==> config.mk <==
export PLATFORM = asap7
export DESIGN_NAME = stream_upsizer
export DESIGN_NICKNAME = d
export VERILOG_FILES = /design/src/rtl/stream_upsizer.sv
export SDC_FILE = /design/constraint.sdc
export NUM_CORES = 1
export LEC_CHECK = 0
export BUFFER_PORTS_ARGS = -buffer_cell BUFx2_ASAP7_75t_R
export CORE_UTILIZATION = 35
export CORNER = TC
export CTS_CLUSTER_DIAMETER = 50
export DETAILED_ROUTE_END_ITERATION = 6
export GPL_TIMING_DRIVEN = 0
export PLACE_DENSITY = 0.63
export SLEW_MARGIN = 10
export SYNTH_ARGS = -nofsm -noshare
export SYNTH_HDL_FRONTEND = slang
export SYNTH_SLANG_ARGS = --single-unit
export TNS_END_PERCENT = 5
==> constraint.sdc <==
# times in ps, capacitances in fF
create_clock -name clk -period 230 [get_ports clk]
set_clock_uncertainty 5 [all_clocks]
set_input_delay 34.5 -clock clk [delete_from_list [all_inputs] [get_ports clk]]
set_output_delay 34.5 -clock clk [all_outputs]
set_load 5 [all_outputs]
==> src/rtl/stream_upsizer.sv <==
// Packs RATIO narrow words popped from an upstream FWFT FIFO into one wide word; a flush request
// emits a partially filled word with zero upper lanes.
module stream_upsizer #(
    parameter int W_IN  = 8,
    parameter int RATIO = 4
) (
    input  logic                       clk,
    input  logic                       rst_n,
    input  logic [W_IN-1:0]            fifo_rdata,
    input  logic                       fifo_empty,
    output logic                       fifo_ren,
    input  logic                       flush_partial,
    output logic [W_IN*RATIO-1:0]      out_data,
    output logic [$clog2(RATIO+1)-1:0] out_count,
    output logic                       out_valid,
    input  logic                       out_ready
);
    localparam int W_OUT = W_IN * RATIO;
    localparam int W_CNT = $clog2(RATIO + 1);

    logic [RATIO-2:0][W_IN-1:0] r_acc;
    logic [W_CNT-1:0]           r_cnt;
    logic [W_OUT-1:0]           r_out_data;
    logic [W_CNT-1:0]           r_out_count;
    logic                       r_out_valid;

    logic                       w_out_free;
    logic                       w_flush_pend;
    logic                       w_last;
    logic [W_OUT-1:0]           w_flush_data;

    assign w_out_free   = !r_out_valid || out_ready;
    assign w_flush_pend = flush_partial && (r_cnt != '0);
    assign w_last       = (r_cnt == W_CNT'(RATIO - 1));

    // A pending flush owns the cycle, so the FIFO head waits for the next word.
    assign fifo_ren = rst_n && !fifo_empty && !w_flush_pend && (!w_last || w_out_free);

    // NOTE: every always_comb output gets a default first so no latch is inferred.
    always_comb begin
        w_flush_data = '0;
        for (int i = 0; i < RATIO - 1; i++) begin
            if (W_CNT'(i) < r_cnt) w_flush_data[i*W_IN +: W_IN] = r_acc[i];
        end
    end

    always_ff @(posedge clk) begin
        if (!rst_n) begin
            r_acc       <= '0;
            r_cnt       <= '0;
            r_out_data  <= '0;
            r_out_count <= '0;
            r_out_valid <= 1'b0;
        end else if (w_flush_pend && w_out_free) begin
            r_out_data  <= w_flush_data;
            r_out_count <= r_cnt;
            r_out_valid <= 1'b1;
            r_cnt       <= '0;
        end else if (fifo_ren && w_last) begin
            r_out_data  <= {fifo_rdata, r_acc};
            r_out_count <= W_CNT'(RATIO);
            r_out_valid <= 1'b1;
            r_cnt       <= '0;
        end else begin
            if (fifo_ren) begin
                for (int i = 0; i < RATIO - 1; i++) begin
                    if (r_cnt == W_CNT'(i)) r_acc[i] <= fifo_rdata;
                end
                r_cnt <= r_cnt + W_CNT'(1);
            end
            if (out_ready) r_out_valid <= 1'b0;
        end
    end

    assign out_data  = r_out_data;
    assign out_count = r_out_count;
    assign out_valid = r_out_valid;
endmodule

### Word-level counts from Yosys, hierarchy flattened

Cells that the tools add are included.

| storage, ports and cells | value |
|---|---|
| bits in registers | 63 |
| output and inout bits | 37 |
| logic and storage cells | 49 |

| operators by class | value |
|---|---|
| $add $sub $neg | 1 |
| $lt $le $gt $ge | 3 |
| equal/unequal tests | 3 |
| mux-type cells | 10 |
| bitwise gates (word level) | 3 |
| reductions and logical operators | 21 |

Operators by type and width:

| cell | count |
|---|---|
| $mux 24 | 2 |
| $mux 8 | 3 |
| $reduce_and 4->1 | 3 |
| $eq 3x2->1 const B | 2 |
| $logic_and 1x1->1 | 6 |
| $lt 1x3->1 const A | 2 |
| $mux 3 | 2 |
| $reduce_bool 3->1 | 2 |
| $logic_not 1->1 | 4 |
| $add 3x1->3 const B | 1 |
| $eq 3x1->1 const B | 1 |
| $logic_not 3->1 | 1 |
| $lt 2x3->1 const A | 1 |
| $mux 1 | 3 |
| $not 1->1 | 3 |
| $reduce_or 3->1 | 1 |
| $logic_or 1x1->1 | 2 |
| $reduce_bool 2->1 | 1 |
| $reduce_or 2->1 | 1 |

### Longest topological paths before layout

Gate-level depths: netlist of run 1.

| logic depth | value |
|---|---|
| word-level depth | 8 |
| gate-level depth with buffers | 6 |
| gate-level depth less buffers | 4 |

### Worst setup path after synthesis of run 1

Ideal clock, no wire load.

| timing | value |
|---|---|
| path type | reg-to-reg |
| start point | reg r_cnt[1] |
| end point | reg r_out_data[24] (netlist: out_data[24]) |
| data arrival time | 226.0 ps |
| slack | -21.2 ps |
| cell stages (with the launch flop) | 7 |
| path buffers | 2 |
| clock period less this slack | 251.2 ps |
| cell sequence | DFFHQNx1 -> OR2x2 -> OR2x2 -> BUFx4f -> BUFx3 -> NOR2x1 -> OA211x2 |

| on the way | value |
|---|---|
| cells in the longest elaborated chain, start to end | 6 |

Ends and longest elaborated chain:

| element | line | text |
|---|---|---|
| start, declared | 22 | `logic [W_CNT-1:0] r_cnt;` |
| start signal, assigned | 69 | `r_cnt <= r_cnt + W_CNT'(1);` |
| $reduce_bool 3->1 | 33 | `assign w_flush_pend = flush_partial && (r_cnt != '0);` |
| $logic_and 1x1->1 | 33 |  |
| $logic_not 1->1 | 37 | `assign fifo_ren = rst_n && !fifo_empty && !w_flush_pend && (!w_last \|\| w_out_free);` |
| $logic_and 1x1->1 (2 in a row) | 37 |  |
| $logic_and 1x1->1 | 59 | `end else if (fifo_ren && w_last) begin` |
| end signal, assigned | 55 | `r_out_data <= w_flush_data;` |
| end signal, assigned | 60 | `r_out_data <= {fifo_rdata, r_acc};` |
| end, declared | 23 | `logic [W_OUT-1:0] r_out_data;` |

Several ways; a longest one is shown, not always the timed one.
A chain may end at the register's enable or synchronous reset.

### Worst setup path in the final report of run 1

| timing | value |
|---|---|
| start point | reg r_cnt[2] |
| end point | out fifo_ren |

| on the way | value |
|---|---|
| cells in the longest elaborated chain, start to end | 5 |

Ends and longest elaborated chain:

| element | line | text |
|---|---|---|
| $reduce_bool 3->1 | 33 |  |
| $logic_and 1x1->1 | 33 |  |
| $logic_not 1->1 | 37 |  |
| $logic_and 1x1->1 | 37 |  |
| $logic_and 1x1->1 * | 37 |  |
| end, declared | 11 | `output logic fifo_ren,` |

Mark *: on every way between the ends. The rest lies on a longest branch, timed or not.

==> load_flow_metrics.sql, run 1 <==
INSERT INTO impl_metrics (metric_group, metric, value, unit) VALUES
('cts', 'cts_sinks', '63', ''),
('synth', 'synth_top_cells_by_area', 'DFFHQNx1_ASAP7_75t_R (46%), OA211x2_ASAP7_75t_R (16%), AOI211x1_ASAP7_75t_R (7.4%)', ''),
('critical_path', 'critical-path-top-delay-family', 'flip-flops', ''),
('synth', 'post_synth_num_cell_types', '29', ''),
('synth', 'synthDominantAreaCellType', 'DFFHQNx1_ASAP7_75t_R', ''),
('worst_hold_path', 'worstHoldPathType', 'in2reg', ''),
('drt', 'detail_route.iter0.violations', '95', ''),
('synth', 'synth_cells', '288', ''),
('cts', 'cts.htree.levels', '3', ''),
('cts', 'worst_setup_hold_path_clk_slew', '21', 'ps'),
('layout', 'mostFrequentLayoutCells', 'DFFHQNx1_ASAP7_75t_R (62), INVx1_ASAP7_75t_R (54), BUFx2_ASAP7_75t_R (54), OA211x2_ASAP7_75t_R (54), OR3x1_ASAP7_75t_R (27)', ''),
('cts', 'worst_skew_pair.late_latency', '62', 'ps'),
('cts', 'cts.root.buffer_cell', 'BUFx4_ASAP7_75t_R', ''),
('cts', 'tritoncts', 'built', ''),
('synth', 'synth-async-reset-ratio', '0', '%'),
('critical_path', 'slowest_delay', '67', 'ps'),
('synth', 'synth.cell_area', '40.4', 'um2'),
('critical_path', 'critical_path.endpoint_type', 'output port', ''),
('worst_hold_path', 'worst_hold_startpoint', 'fifo_rdata[4]', ''),
('synth', 'synth.yosys.seq_area_share', '45.5', '%'),
('placement', 'portBuffers', '49', ''),
('layout', 'layout.cells.non_filler', '449', ''),
('die', 'core_region', '113', 'um2'),
('power_and_ir_drop', 'power.density', '14400', 'nW/um2'),
('cts', 'cts_max_path_buffers', '2', ''),
('layout', 'final_layout_size_suffix_gt1_share', '47.7', '%'),
('layout', 'multi_input_gate_area_in_the_final_layout', '17.5', 'um2'),
('critical_path', 'critical_path_buf_inv_count', '3', ''),
('sta', 'slew-limit-headroom', '74.8', '%'),
('cts', 'tritoncts.num_buffers', '9', ''),
('critical_path', 'crit_path_start_kind', 'register', ''),
('power_and_ir_drop', 'power.static_leakage', '51.4', 'nW'),
('layout', 'nets', '380', ''),
('grt', 'via_count_of_the_first_global_routing_pass', '2772', ''),
('die', 'ios', '50', ''),
('die', 'initial_utilization', '35.9', '%'),
('power_and_ir_drop', 'irDropWorstVdd', '0.00460', 'V'),
('synth', 'ys.warnings.count', '1', ''),
('sta', 'timing_max_transition_violations_final', '0', ''),
('sta', 'top_achievable_clock_speed', '3.66', 'GHz'),
('placement', 'detailed_place_hpwl', '594', 'um'),
('drt', 'final_antenna_net_count', '0', ''),
('grt', 'track_usage', '6.40', '%'),
('critical_path', 'critPathMaxFanout', '4', ''),
('sta', 'layout_min_cycle_time', '274', 'ps'),
('outcome', 'result_of_the_run', 'finished with violations', ''),
('layout', 'area_delta_synth_final', '27.0', '%'),
('sta', 'setup_violations', '64', ''),
('drt', 'avgViaCountPerCell', '6.44', ''),
('sta', 'tightest_slew', '80.5', 'ps'),
('layout', 'most_common_library_cell_in_the_layout_ignoring_fill_and_taps', 'DFFHQNx1_ASAP7_75t_R', ''),
('placement', 'dpl.cell_count', '415', ''),
('synth', 'synth_area_per_inst', '0.140', 'um2'),
('critical_path', 'cp_slowest_cell', 'DFFHQNx2_ASAP7_75t_R', ''),
('layout', 'ff_latch_area', '18.4', 'um2'),
('outcome', 'failed_checks', 'negative setup slack', ''),
('drt', 'post-route-drc-count', '0', ''),
('drt', 'wire_per_inst', '1.87', 'um'),
('grt', 'wire_length_of_the_first_global_routing_pass', '1320', 'um'),
('critical_path', 'critical_path_class', 'reg2out', ''),
('layout', 'fillers', '570', ''),
('synth', 'syn_nets', '301', ''),
('critical_path', 'critical_path.reg2reg.startpoint', 'r_cnt[2]', ''),
('die', 'floorplan.die.height', '12.7', 'um'),
('power_and_ir_drop', 'finalPower', '0.739', 'mW'),
('drt', 'firstDrtPassIters', '6', ''),
('synth', 'synth-seq-cells', '63', ''),
('grt', 'grt_max_degree', '11', ''),
('drt', 'vias', '2893', ''),
('layout', 'final_util', '45.6', '%'),
('sta', 'setup_slack', '-43.5', 'ps');
-- state kept, by name, indices dropped and copies added (netlist names) --
signal,cells
r_acc,24
r_cnt,3
out_data,32
out_count,3
out_valid,1
-- layout make-up --
| type | instances | area share (%) |
|---|---|---|
| buffer | 19 | 5.57 |
| timing repair buffer | 68 | 10.8 |
| tap | 78 | 4.43 |
| multi-input combinational | 148 | 34.1 |
| sequential | 63 | 35.8 |
| inverter | 58 | 5.14 |
| clock buffer | 15 | 4.12 |
-- report_power, final --
group / total [mW] / switching [mW] / internal (mW) / leakage (nW)
Clock: 0.288 / 0.115 / 0.173 / 2.81
Combinational: 0.105 / 0.0564 / 0.0486 / 34.6
Sequential: 0.346 / 0.00647 / 0.339 / 13.9
Total: 0.739 / 0.178 / 0.561 / 51.4
-- synthesized netlist by cell type, types with 2 or more instances --
| library cell | n |
|---|---|
| NAND2x1_ASAP7_75t_R | 13 |
| OA211x2_ASAP7_75t_R | 54 |
| AND2x2_ASAP7_75t_R | 3 |
| BUFx3_ASAP7_75t_R | 5 |
| BUFx12f_ASAP7_75t_R | 3 |
| AO21x1_ASAP7_75t_R | 2 |
| OR2x2_ASAP7_75t_R | 2 |
| AND3x1_ASAP7_75t_R | 5 |
| OR3x1_ASAP7_75t_R | 27 |
| DFFHQNx1_ASAP7_75t_R | 63 |
| OR4x1_ASAP7_75t_R | 3 |
| BUFx6f_ASAP7_75t_R | 2 |
| NOR2x1_ASAP7_75t_R | 3 |
| AOI211x1_ASAP7_75t_R | 17 |
| OA21x2_ASAP7_75t_R | 3 |
| BUFx2_ASAP7_75t_R | 8 |
| INVx1_ASAP7_75t_R | 56 |
| OAI22x1_ASAP7_75t_R | 8 |
-- worst paths after layout --
| check | to | slack, ps | cells after the start |
|---|---|---|---|
| setup reg to reg | r_acc[18] | -38 | 8 |
| setup / recovery | fifo_ren | -44 | 5 |
| hold / removal | r_acc[4] | 5 | 2 |
| hold reg to reg | out_data[16] | 47 | 1 |
-- metal layers --
| layer | GRT usage [%] | up-vias | routed length, um |
|---|---|---|---|
| M7 | 0 | - | 0 |
| M6 | 0 | 0 | 0 |
| M5 | 2.29 | 0 | 25 |
| M4 | 2.42 | 33 | 75 |
| M3 | 11.9 | 149 | 387 |
| M2 | 14.9 | 1553 | 349 |
| M1 | - | 1158 | - |
-- per-stage QoR --
stage          TNS, ps  area [um2]
6_report         -1881        51.3
5_1_grt          -2129        51.3
4_1_cts          -1731        50.8
3_5_place_dp     -1692        46.4
3_3_place_gp     -1712        46.4
2_1_floorplan     -651        40.5
-- cells by family (layout without fill, tap and decap cells) --
logic type	Yosys count	after routing	share of synthesized area, %
buffers and inverters	77	160	11.9
AND/OR/NAND/NOR	60	60	14.0
AO/OA/AOI/OAI	88	88	28.6
flip-flops	63	63	45.5
-- what timing repair did --
action                     in CTS  in global routing
setup buffers                  15                  4
resized for setup              23                  2
pin swaps                      16                 11
hold buffers                    0                  0
setup endpoints to repair      62                 64
Note: power is estimated with default switching activity, not from simulation.
==> run 2: changes to the inputs <==
--- a/config.mk
+++ b/config.mk
@@ -5,6 +5,8 @@
 export SDC_FILE = /design/constraint.sdc
 export NUM_CORES = 1
 export LEC_CHECK = 0
+export ABC_AREA = 1
+export ABC_CLOCK_PERIOD_IN_PS = 230
 export BUFFER_PORTS_ARGS = -buffer_cell BUFx2_ASAP7_75t_R
 export CORE_UTILIZATION = 35
 export CORNER = TC
==> load_flow_metrics.sql, run 2 <==
INSERT INTO impl_metrics (metric_group, metric, value, unit) VALUES
('power_and_ir_drop', 'irDropWorstVdd', '0.00346', 'V'),
('synth', 'ys.warnings.count', '1', ''),
('cts', 'worst_setup_hold_path_clk_slew', '22', 'ps'),
('placement', 'portBuffers', '48', ''),
('critical_path', 'critical_path.reg2reg.startpoint', 'r_cnt[1]', ''),
('critical_path', 'worst_r2r_endpoint', 'r_acc[22]', ''),
('drt', 'post-route-drc-count', '0', ''),
('power_and_ir_drop', 'intPower', '0.528', 'mW'),
('layout', 'layout.cells.non_filler', '525', ''),
('sta', 'layout_min_cycle_time', '281', 'ps'),
('critical_path', 'crit_path_start_kind', 'register', ''),
('worst_hold_path', 'worst_hold_startpoint', 'rst_n', ''),
('critical_path', 'required', '191', 'ps'),
('layout', 'final_layout_size_suffix_gt1_share', '36.5', '%'),
('sta', 'rsz_0062_raised_after_global_routing', 'yes', ''),
('sta', 'top_achievable_clock_speed', '3.56', 'GHz'),
('drt', 'vias', '3039', ''),
('placement', 'dpl.cell_count', '480', ''),
('die', 'design.die.area', '181', 'um2'),
('cts', 'cts_sinks', '63', ''),
('synth', 'synth-async-reset-ratio', '0', '%'),
('layout', 'most_common_library_cell_in_the_layout_ignoring_fill_and_taps', 'DFFHQNx1_ASAP7_75t_R', ''),
('cts', 'tritoncts.num_buffers', '9', ''),
('placement', 'detailed_place_hpwl', '633', 'um'),
('die', 'floorplan.die.height', '13.4', 'um'),
('critical_path', 'critPathMaxFanout', '6', ''),
('grt', 'track_usage', '6.32', '%'),
('critical_path', 'critical_path.endpoint_type', 'output port', ''),
('cts', 'cts.htree.levels', '3', ''),
('layout', 'antenna-diode-count', '0', ''),
('flow_run', 'maxCapViolations', '0', ''),
('critical_path', 'critical_path_buf_inv_count', '3', ''),
('layout', 'mostFrequentLayoutCells', 'DFFHQNx1_ASAP7_75t_R (63), OAI21x1_ASAP7_75t_R (61), BUFx2_ASAP7_75t_R (59)', ''),
('synth', 'synth_top_cells_by_area', 'DFFHQNx1_ASAP7_75t_R (40%), OAI21x1_ASAP7_75t_R (15%), AOI21x1_ASAP7_75t_R (10%)', ''),
('worst_hold_path', 'worstHoldPathType', 'in2reg', ''),
('grt', 'grt_overflow_total', '0', ''),
('synth', 'yosys-top-cells-count', 'DFFHQNx1_ASAP7_75t_R (63), OAI21x1_ASAP7_75t_R (60), INVx1_ASAP7_75t_R (51)', ''),
('synth', 'synth_compound_area_share', '26.6', '%'),
('sta', 'setup_slack', '-51.1', 'ps'),
('power_and_ir_drop', 'power.static_leakage', '55.4', 'nW'),
('sta', 'setup_violations', '64', ''),
('die', 'floorplan.die.width', '13.4', 'um'),
('layout', 'final_util', '44.4', '%'),
('power_and_ir_drop', 'net_switching_share_of_the_total_power', '29.1', '%'),
('sta', 'slew-limit-headroom', '63.1', '%'),
('cts', 'worst_skew_pair.late_latency', '62', 'ps'),
('critical_path', 'cp_slowest_cell', 'DFFHQNx1_ASAP7_75t_R', ''),
('die', 'initial_utilization', '35.5', '%'),
('synth', 'synth-seq-cells', '63', ''),
('sta', 'share_of_the_clock_period_used_by_the_worst_path_after_layout', '122', '%'),
('synth', 'synth.cell_area', '45.9', 'um2'),
('layout', 'nets', '449', ''),
('synth', 'yosys.cell_count.top_type', 'DFFHQNx1_ASAP7_75t_R', ''),
('cts', 'tritoncts', 'built', ''),
('synth', 'synth_simple_gate_area_share', '23.7', '%'),
('synth', 'yosys.area_share.adder', '0', '%'),
('synth', 'synth_area_per_inst', '0.132', 'um2'),
('drt', 'detail_route.iter0.violations', '22', ''),
('placement', 'total_placed_instance_area', '51.9', 'um2'),
('drt', 'final_antenna_net_count', '0', ''),
('sta', 'tightest_slew', '118', 'ps'),
('die', 'placement_rows', '42', ''),
('critical_path', 'slowest_delay', '55', 'ps'),
('synth', 'post_synth_num_cell_types', '25', ''),
('layout', 'fin_area', '57.4', 'um2'),
('worst_hold_path', 'min_delay_worst_endpoint', 'r_acc[9]', ''),
('synth', 'synth_top_area_share', '40.0', '%'),
('grt', 'wire_length_of_the_first_global_routing_pass', '1410', 'um'),
('outcome', 'failed_checks', 'negative setup slack', ''),
('worst_hold_path', 'worst_hold_path.num_cells', '4', ''),
('drt', 'route.final.wire_length', '871', 'um'),
('critical_path', 'crit_chain', 'BUFx6f, NAND3x2, AOI21x1, NAND2x2, INVx4, BUFx6f', ''),
('sta', 'timing_max_transition_violations_final', '0', ''),
('die', 'ios', '50', ''),
('critical_path', 'worst_ep_arrival_time', '242', 'ps'),
('cts', 'cts_max_path_buffers', '2', ''),
('critical_path', 'rr_worst_depth', '10', ''),
('synth', 'postSynth.topFlopCell', 'DFFHQNx1_ASAP7_75t_R', ''),
('power_and_ir_drop', 'power.share.combinational', '19.7', '%'),
('power_and_ir_drop', 'p_seq_share', '46.8', '%'),
('layout', 'area_delta_synth_final', '25.2', '%'),
('synth', 'synthDominantAreaCellType', 'DFFHQNx1_ASAP7_75t_R', ''),
('grt', 'via_count_of_the_first_global_routing_pass', '2923', ''),
('synth', 'syn_nets', '361', ''),
('die', 'core_region', '129', 'um2'),
('power_and_ir_drop', 'power.share.clock', '33.4', '%'),
('critical_path', 'r2r_setup_slack', '-45', 'ps'),
('sta', 'final_hold_viols', '0', ''),
('cts', 'cts.root.buffer_cell', 'BUFx4_ASAP7_75t_R', ''),
('critical_path', 'cpMostUsedCell', 'BUFx6f_ASAP7_75t_R', ''),
('drt', 'avgViaCountPerCell', '5.79', ''),
('drt', 'firstDrtPassIters', '4', ''),
('placement', 'gp_congestion', '0.539', ''),
('drt', 'wire_per_inst', '1.66', 'um'),
('critical_path', 'critical-path-top-delay-family', 'buffers and inverters', ''),
('outcome', 'result_of_the_run', 'finished with violations', ''),
('synth', 'synth_cells', '348', ''),
('synth', 'synth.yosys.seq_area_share', '40.0', '%'),
('synth', 'synth-xor-area-share', '0.350', '%'),
('grt', 'grt_max_degree', '11', ''),
('power_and_ir_drop', 'power.density', '13000', 'nW/um2'),
('power_and_ir_drop', 'net-switching-power', '0.217', 'mW'),
('synth', 'synth_comb_area_leader', 'compound AO/OA/AOI/OAI gates', ''),
('layout', 'largest_register_ffs', '32', ''),
('placement', 'post-place-ws', '-86.0', 'ps'),
('critical_path', 'critical_path_class', 'reg2out', '');
-- run 2: changes by cell type in the layout (fill, tap and decap cells not counted), moves of 17 or more --
cell / delta
OAI21x1_ASAP7_75t_R: +60
AOI21x1_ASAP7_75t_R: +41
AOI211x1_ASAP7_75t_R: -17
OR3x1_ASAP7_75t_R: -25
NOR2x1_ASAP7_75t_R: +41
OA211x2_ASAP7_75t_R: -53
AND2x2_ASAP7_75t_R: +21
-- run 2: worst max path at each step --
stage               startpoint            to  slack (ps)  cells after the start
floorplan             r_cnt[1]   out_data[6]         -57                      8
global placement      r_cnt[0]  out_data[21]         -85                      9
detailed placement    r_cnt[0]  out_data[21]         -86                      9
CTS                   r_cnt[2]      fifo_ren         -54                      6
global route          r_cnt[1]      fifo_ren         -61                      6
finish                r_cnt[1]      fifo_ren         -51                      6
-- run 2: repair_timing --
item                                    CTS  global route
gates cloned                              1             1
gates resized for setup                  26            11
setup buffers                            11             7
endpoints found under the setup margin   64            64
hold endpoints to repair                 25             0
hold buffers                              9             0
pin swaps                                12            12
-- run 2: kinds of logic (layout without fill, tap and decap cells) --
logic type | after synthesis | in the layout
and+or+nand+nor | 106 | 106
DFF | 63 | 63
buffers and inverters | 73 | 165
AOI/OAI and AO/OA | 105 | 106
xor gates and xnor gates | 1 | 1
-- run 2: area by class of cell --
type | instances | area, um2
fill | 650 | 71.8
multi-input combinational | 213 | 23.9
sequential | 63 | 18.4
timing repair buffer | 76 | 6.07
inverter | 55 | 2.57
tap | 84 | 2.45
buffer | 18 | 2.27
clock buffer | 15 | 1.71
clock inverter | 1 | 0.0729
-- run 2: layer usage --
metal,global-route usage [%],routed length [um],up-vias
M7,0,0,-
M3,12.5,428,106
M5,2.71,30,0
M2,13.7,361,1623
M4,2.02,49,38
M1,-,-,1272
M6,0,0,0
-- run 2: power groups by stage --
stage / combinational [mW] / clock (mW) / sequential, mW
after floorplan: 0.104 / 0 / 0.362
after CTS: 0.143 / 0.253 / 0.349
final: 0.147 / 0.249 / 0.349
after global routing: 0.154 / 0.263 / 0.349
after global placement: 0.129 / 0 / 0.362
after detailed placement: 0.130 / 0 / 0.362
-- run 2: worst min-delay path, stage by stage --
cell                 delay, ps
BUFx6f_ASAP7_75t_R          14
BUFx2_ASAP7_75t_R           22
OAI21x1_ASAP7_75t_R          8
NOR2x1_ASAP7_75t_R           8
-- run 2: stage by stage --
step / hold slack, ps / total power [mW] / TNS (ps)
6_report: 4.71 / 0.745 / -2112
5_1_grt: 0.319 / 0.767 / -2646
4_1_cts: 2.22 / 0.745 / -2038
3_5_place_dp: 46.9 / 0.492 / -4200
3_3_place_gp: 46.9 / 0.491 / -4078
2_1_floorplan: 35.6 / 0.466 / -2879
==> run 3: changes to the inputs <==
--- a/config.mk
+++ b/config.mk
@@ -5,15 +5,16 @@
 export SDC_FILE = /design/constraint.sdc
 export NUM_CORES = 1
 export LEC_CHECK = 0
-export ABC_AREA = 1
+export ABC_AREA = 0
 export ABC_CLOCK_PERIOD_IN_PS = 230
 export BUFFER_PORTS_ARGS = -buffer_cell BUFx2_ASAP7_75t_R
-export CORE_UTILIZATION = 35
+export CORE_UTILIZATION = 51
 export CORNER = TC
 export CTS_CLUSTER_DIAMETER = 50
 export DETAILED_ROUTE_END_ITERATION = 6
+export GPL_ROUTABILITY_DRIVEN = 0
 export GPL_TIMING_DRIVEN = 0
-export PLACE_DENSITY = 0.63
+export PLACE_DENSITY = 0.83
 export SLEW_MARGIN = 10
 export SYNTH_ARGS = -nofsm -noshare
 export SYNTH_HDL_FRONTEND = slang
==> load_flow_metrics.sql, run 3 (same netlist as run 1, synthesis figures left out) <==
INSERT INTO impl_metrics (metric_group, metric, value, unit) VALUES
('layout', 'fin_area', '51.8', 'um2'),
('sta', 'share_of_the_clock_period_used_by_the_worst_path_after_layout', '122', '%'),
('critical_path', 'crit_path_start_kind', 'register', ''),
('layout', 'mostFrequentLayoutCells', 'BUFx2_ASAP7_75t_R (71), DFFHQNx1_ASAP7_75t_R (62), OA211x2_ASAP7_75t_R (54)', ''),
('worst_hold_path', 'worst_hold_startpoint', 'fifo_rdata[6]', ''),
('sta', 'timing_max_transition_violations_final', '0', ''),
('worst_hold_path', 'min_delay_worst_endpoint', 'r_acc[6]', ''),
('drt', 'final_antenna_net_count', '0', ''),
('sta', 'totalNegativeSetupSlack', '-2091', 'ps'),
('cts', 'tritoncts.num_buffers', '9', ''),
('power_and_ir_drop', 'finalPower', '0.712', 'mW'),
('sta', 'setup_slack', '-50.4', 'ps'),
('die', 'design.die.area', '119', 'um2'),
('critical_path', 'critical_path.endpoint_type', 'output port', ''),
('placement', 'total_placed_instance_area', '46.0', 'um2'),
('placement', 'detailed_place_hpwl', '556', 'um'),
('critical_path', 'critical_path_buf_inv_count', '3', ''),
('critical_path', 'critical-path-top-delay-family', 'flip-flops', ''),
('outcome', 'result_of_the_run', 'finished with violations', ''),
('critical_path', 'critical_path.reg2reg.startpoint', 'r_cnt[2]', ''),
('drt', 'post-route-drc-count', '0', ''),
('placement', 'post-place-ws', '-35.1', 'ps'),
('grt', 'track_usage', '8.15', '%'),
('die', 'floorplan.die.height', '10.9', 'um'),
('worst_hold_path', 'worst_hold_path.num_cells', '2', ''),
('layout', 'multi_input_gate_area_in_the_final_layout', '17.9', 'um2'),
('layout', 'fillers', '352', ''),
('critical_path', 'critical_path_class', 'reg2out', ''),
('die', 'core_region', '76.5', 'um2'),
('grt', 'grt_max_degree', '11', ''),
('cts', 'worst_skew_pair.late_latency', '62', 'ps'),
('critical_path', 'rr_worst_depth', '9', ''),
('sta', 'top_achievable_clock_speed', '3.57', 'GHz'),
('outcome', 'failed_checks', 'negative setup slack', ''),
('cts', 'cts_max_path_buffers', '2', ''),
('critical_path', 'slowest_delay', '72', 'ps'),
('drt', 'route.final.wire_length', '815', 'um'),
('sta', 'slew-limit-headroom', '79.3', '%'),
('layout', 'nets', '389', ''),
('layout', 'antenna-diode-count', '0', ''),
('drt', 'detail_route.iter0.violations', '75', ''),
('flow_run', 'maxCapViolations', '0', ''),
('placement', 'portBuffers', '49', ''),
('power_and_ir_drop', 'irDropWorstVdd', '0.00474', 'V'),
('sta', 'layout_min_cycle_time', '280', 'ps'),
('critical_path', 'critPathMaxFanout', '5', ''),
('cts', 'cts.root.buffer_cell', 'BUFx2_ASAP7_75t_R', ''),
('critical_path', 'crit_chain', 'BUFx6f, INVx4, OA22x2, AND3x1, BUFx3', ''),
('sta', 'final_hold_viols', '0', ''),
('power_and_ir_drop', 'power.density', '13700', 'nW/um2'),
('sta', 'worst_hold_slack', '4.69', 'ps'),
('grt', 'wire_length_of_the_first_global_routing_pass', '1260', 'um'),
('sta', 'tightest_slew', '66.4', 'ps'),
('critical_path', 'r2r_setup_slack', '-44', 'ps'),
('critical_path', 'worst_r2r_endpoint', 'r_acc[1]', ''),
('cts', 'cts.htree.levels', '3', ''),
('die', 'floorplan.die.width', '10.9', 'um'),
('drt', 'firstDrtPassIters', '4', ''),
('worst_hold_path', 'worstHoldPathType', 'in2reg', ''),
('die', 'initial_utilization', '52.8', '%'),
('cts', 'worst_setup_hold_path_clk_slew', '32', 'ps'),
('grt', 'grt_overflow_total', '0', ''),
('layout', 'most_common_library_cell_in_the_layout_ignoring_fill_and_taps', 'BUFx2_ASAP7_75t_R', ''),
('drt', 'avgViaCountPerCell', '6.71', ''),
('sta', 'rsz_0062_raised_after_global_routing', 'yes', ''),
('layout', 'ff_latch_area', '18.4', 'um2'),
('drt', 'wire_per_inst', '1.83', 'um'),
('layout', 'final_layout_size_suffix_gt1_share', '50.7', '%'),
('die', 'ios', '50', ''),
('grt', 'via_count_of_the_first_global_routing_pass', '2723', ''),
('critical_path', 'cp_slowest_cell', 'DFFHQNx2_ASAP7_75t_R', ''),
('power_and_ir_drop', 'power.static_leakage', '52.3', 'nW'),
('drt', 'vias', '2987', ''),
('layout', 'largest_register_ffs', '32', ''),
('critical_path', 'worst_ep_arrival_time', '241', 'ps'),
('critical_path', 'critical_path.startpoint', 'r_cnt[2]', ''),
('cts', 'cts_sinks', '63', ''),
('sta', 'setup_violations', '63', ''),
('cts', 'tritoncts', 'built', ''),
('critical_path', 'required', '191', 'ps'),
('layout', 'area_delta_synth_final', '28.4', '%'),
('die', 'placement_rows', '32', '');
run 3: cell types whose count changed in the layout (fill, tap and decap cells not counted), sizes merged, moves of 22 or more:
| cell | previous run | this run |
|---|---|---|
| OAI21 | 61 | 1 |
| OA211 | 1 | 54 |
| NOR2 | 50 | 4 |
| AOI21 | 41 | 0 |
| OR3 | 2 | 27 |
| AND2 | 25 | 3 |
run 3: worst max path at each step:
stage / end / slack (ps) / depth (start not counted)
2_1_floorplan: out_data[7] / -15 / 6
3_3_place_gp: out_data[24] / -34 / 5
3_5_place_dp: out_data[11] / -35 / 5
4_1_cts: fifo_ren / -46 / 4
5_1_grt: fifo_ren / -57 / 5
6_report: fifo_ren / -50 / 5
run 3: where the power goes:
group          total, mW  switching [mW]  internal, mW
clock network      0.255           0.113         0.142
registers          0.345         0.00695         0.338
logic              0.111          0.0587        0.0526
total              0.712           0.179         0.533
run 3: layer usage:
| metal | GRT usage (%) | wire length (um) | part of all wire (%) | up-vias |
|---|---|---|---|---|
| M7 | 0 | 0 | 0 | - |
| M6 | 0 | 0 | 0 | 0 |
| M5 | 3.54 | 35 | 4.3 | 0 |
| M4 | 2.11 | 82 | 10 | 36 |
| M3 | 16.0 | 400 | 49 | 217 |
| M2 | 18.1 | 296 | 36 | 1558 |
| M1 | - | - | - | 1176 |
run 3: what timing repair did:
action / CTS / global route
endpoints found under the setup margin: 64 / 64
cloned: 1 / 1
gates resized for setup: 22 / 18
hold buffers: 0 / 7
setup buffers: 12 / 9
pin swaps: 9 / 16
hold endpoints to repair: 0 / 7
run 3: final cells by class:
type	count	area share, %
clock buffer	16	3.63
timing repair buffer	78	12.5
sequential	63	35.5
multi-input combinational	148	34.5
inverter	58	5.15
tap	64	3.60
buffer	18	5.15
run 3: through the flow:
stage | instances | util (%)
2_1_floorplan | 288 | -
3_3_place_gp | 401 | 60.1
3_5_place_dp | 401 | 60.1
4_1_cts | 429 | 65.0
5_1_grt | 445 | 67.7
6_report | 445 | 67.7
run 3: worst register-to-register path, stage by stage, from the launching register on:
cell and delay (ps):
DFFHQNx2_ASAP7_75t_R 68, BUFx6f_ASAP7_75t_R 23, BUFx3_ASAP7_75t_R 18, BUFx6f_ASAP7_75t_R 17, NAND2x2_ASAP7_75t_R 10, OR4x1_ASAP7_75t_R 40
BUFx6f_ASAP7_75t_R 23, BUFx6f_ASAP7_75t_R 21, NAND2x1_ASAP7_75t_R 10, OA211x2_ASAP7_75t_R 27
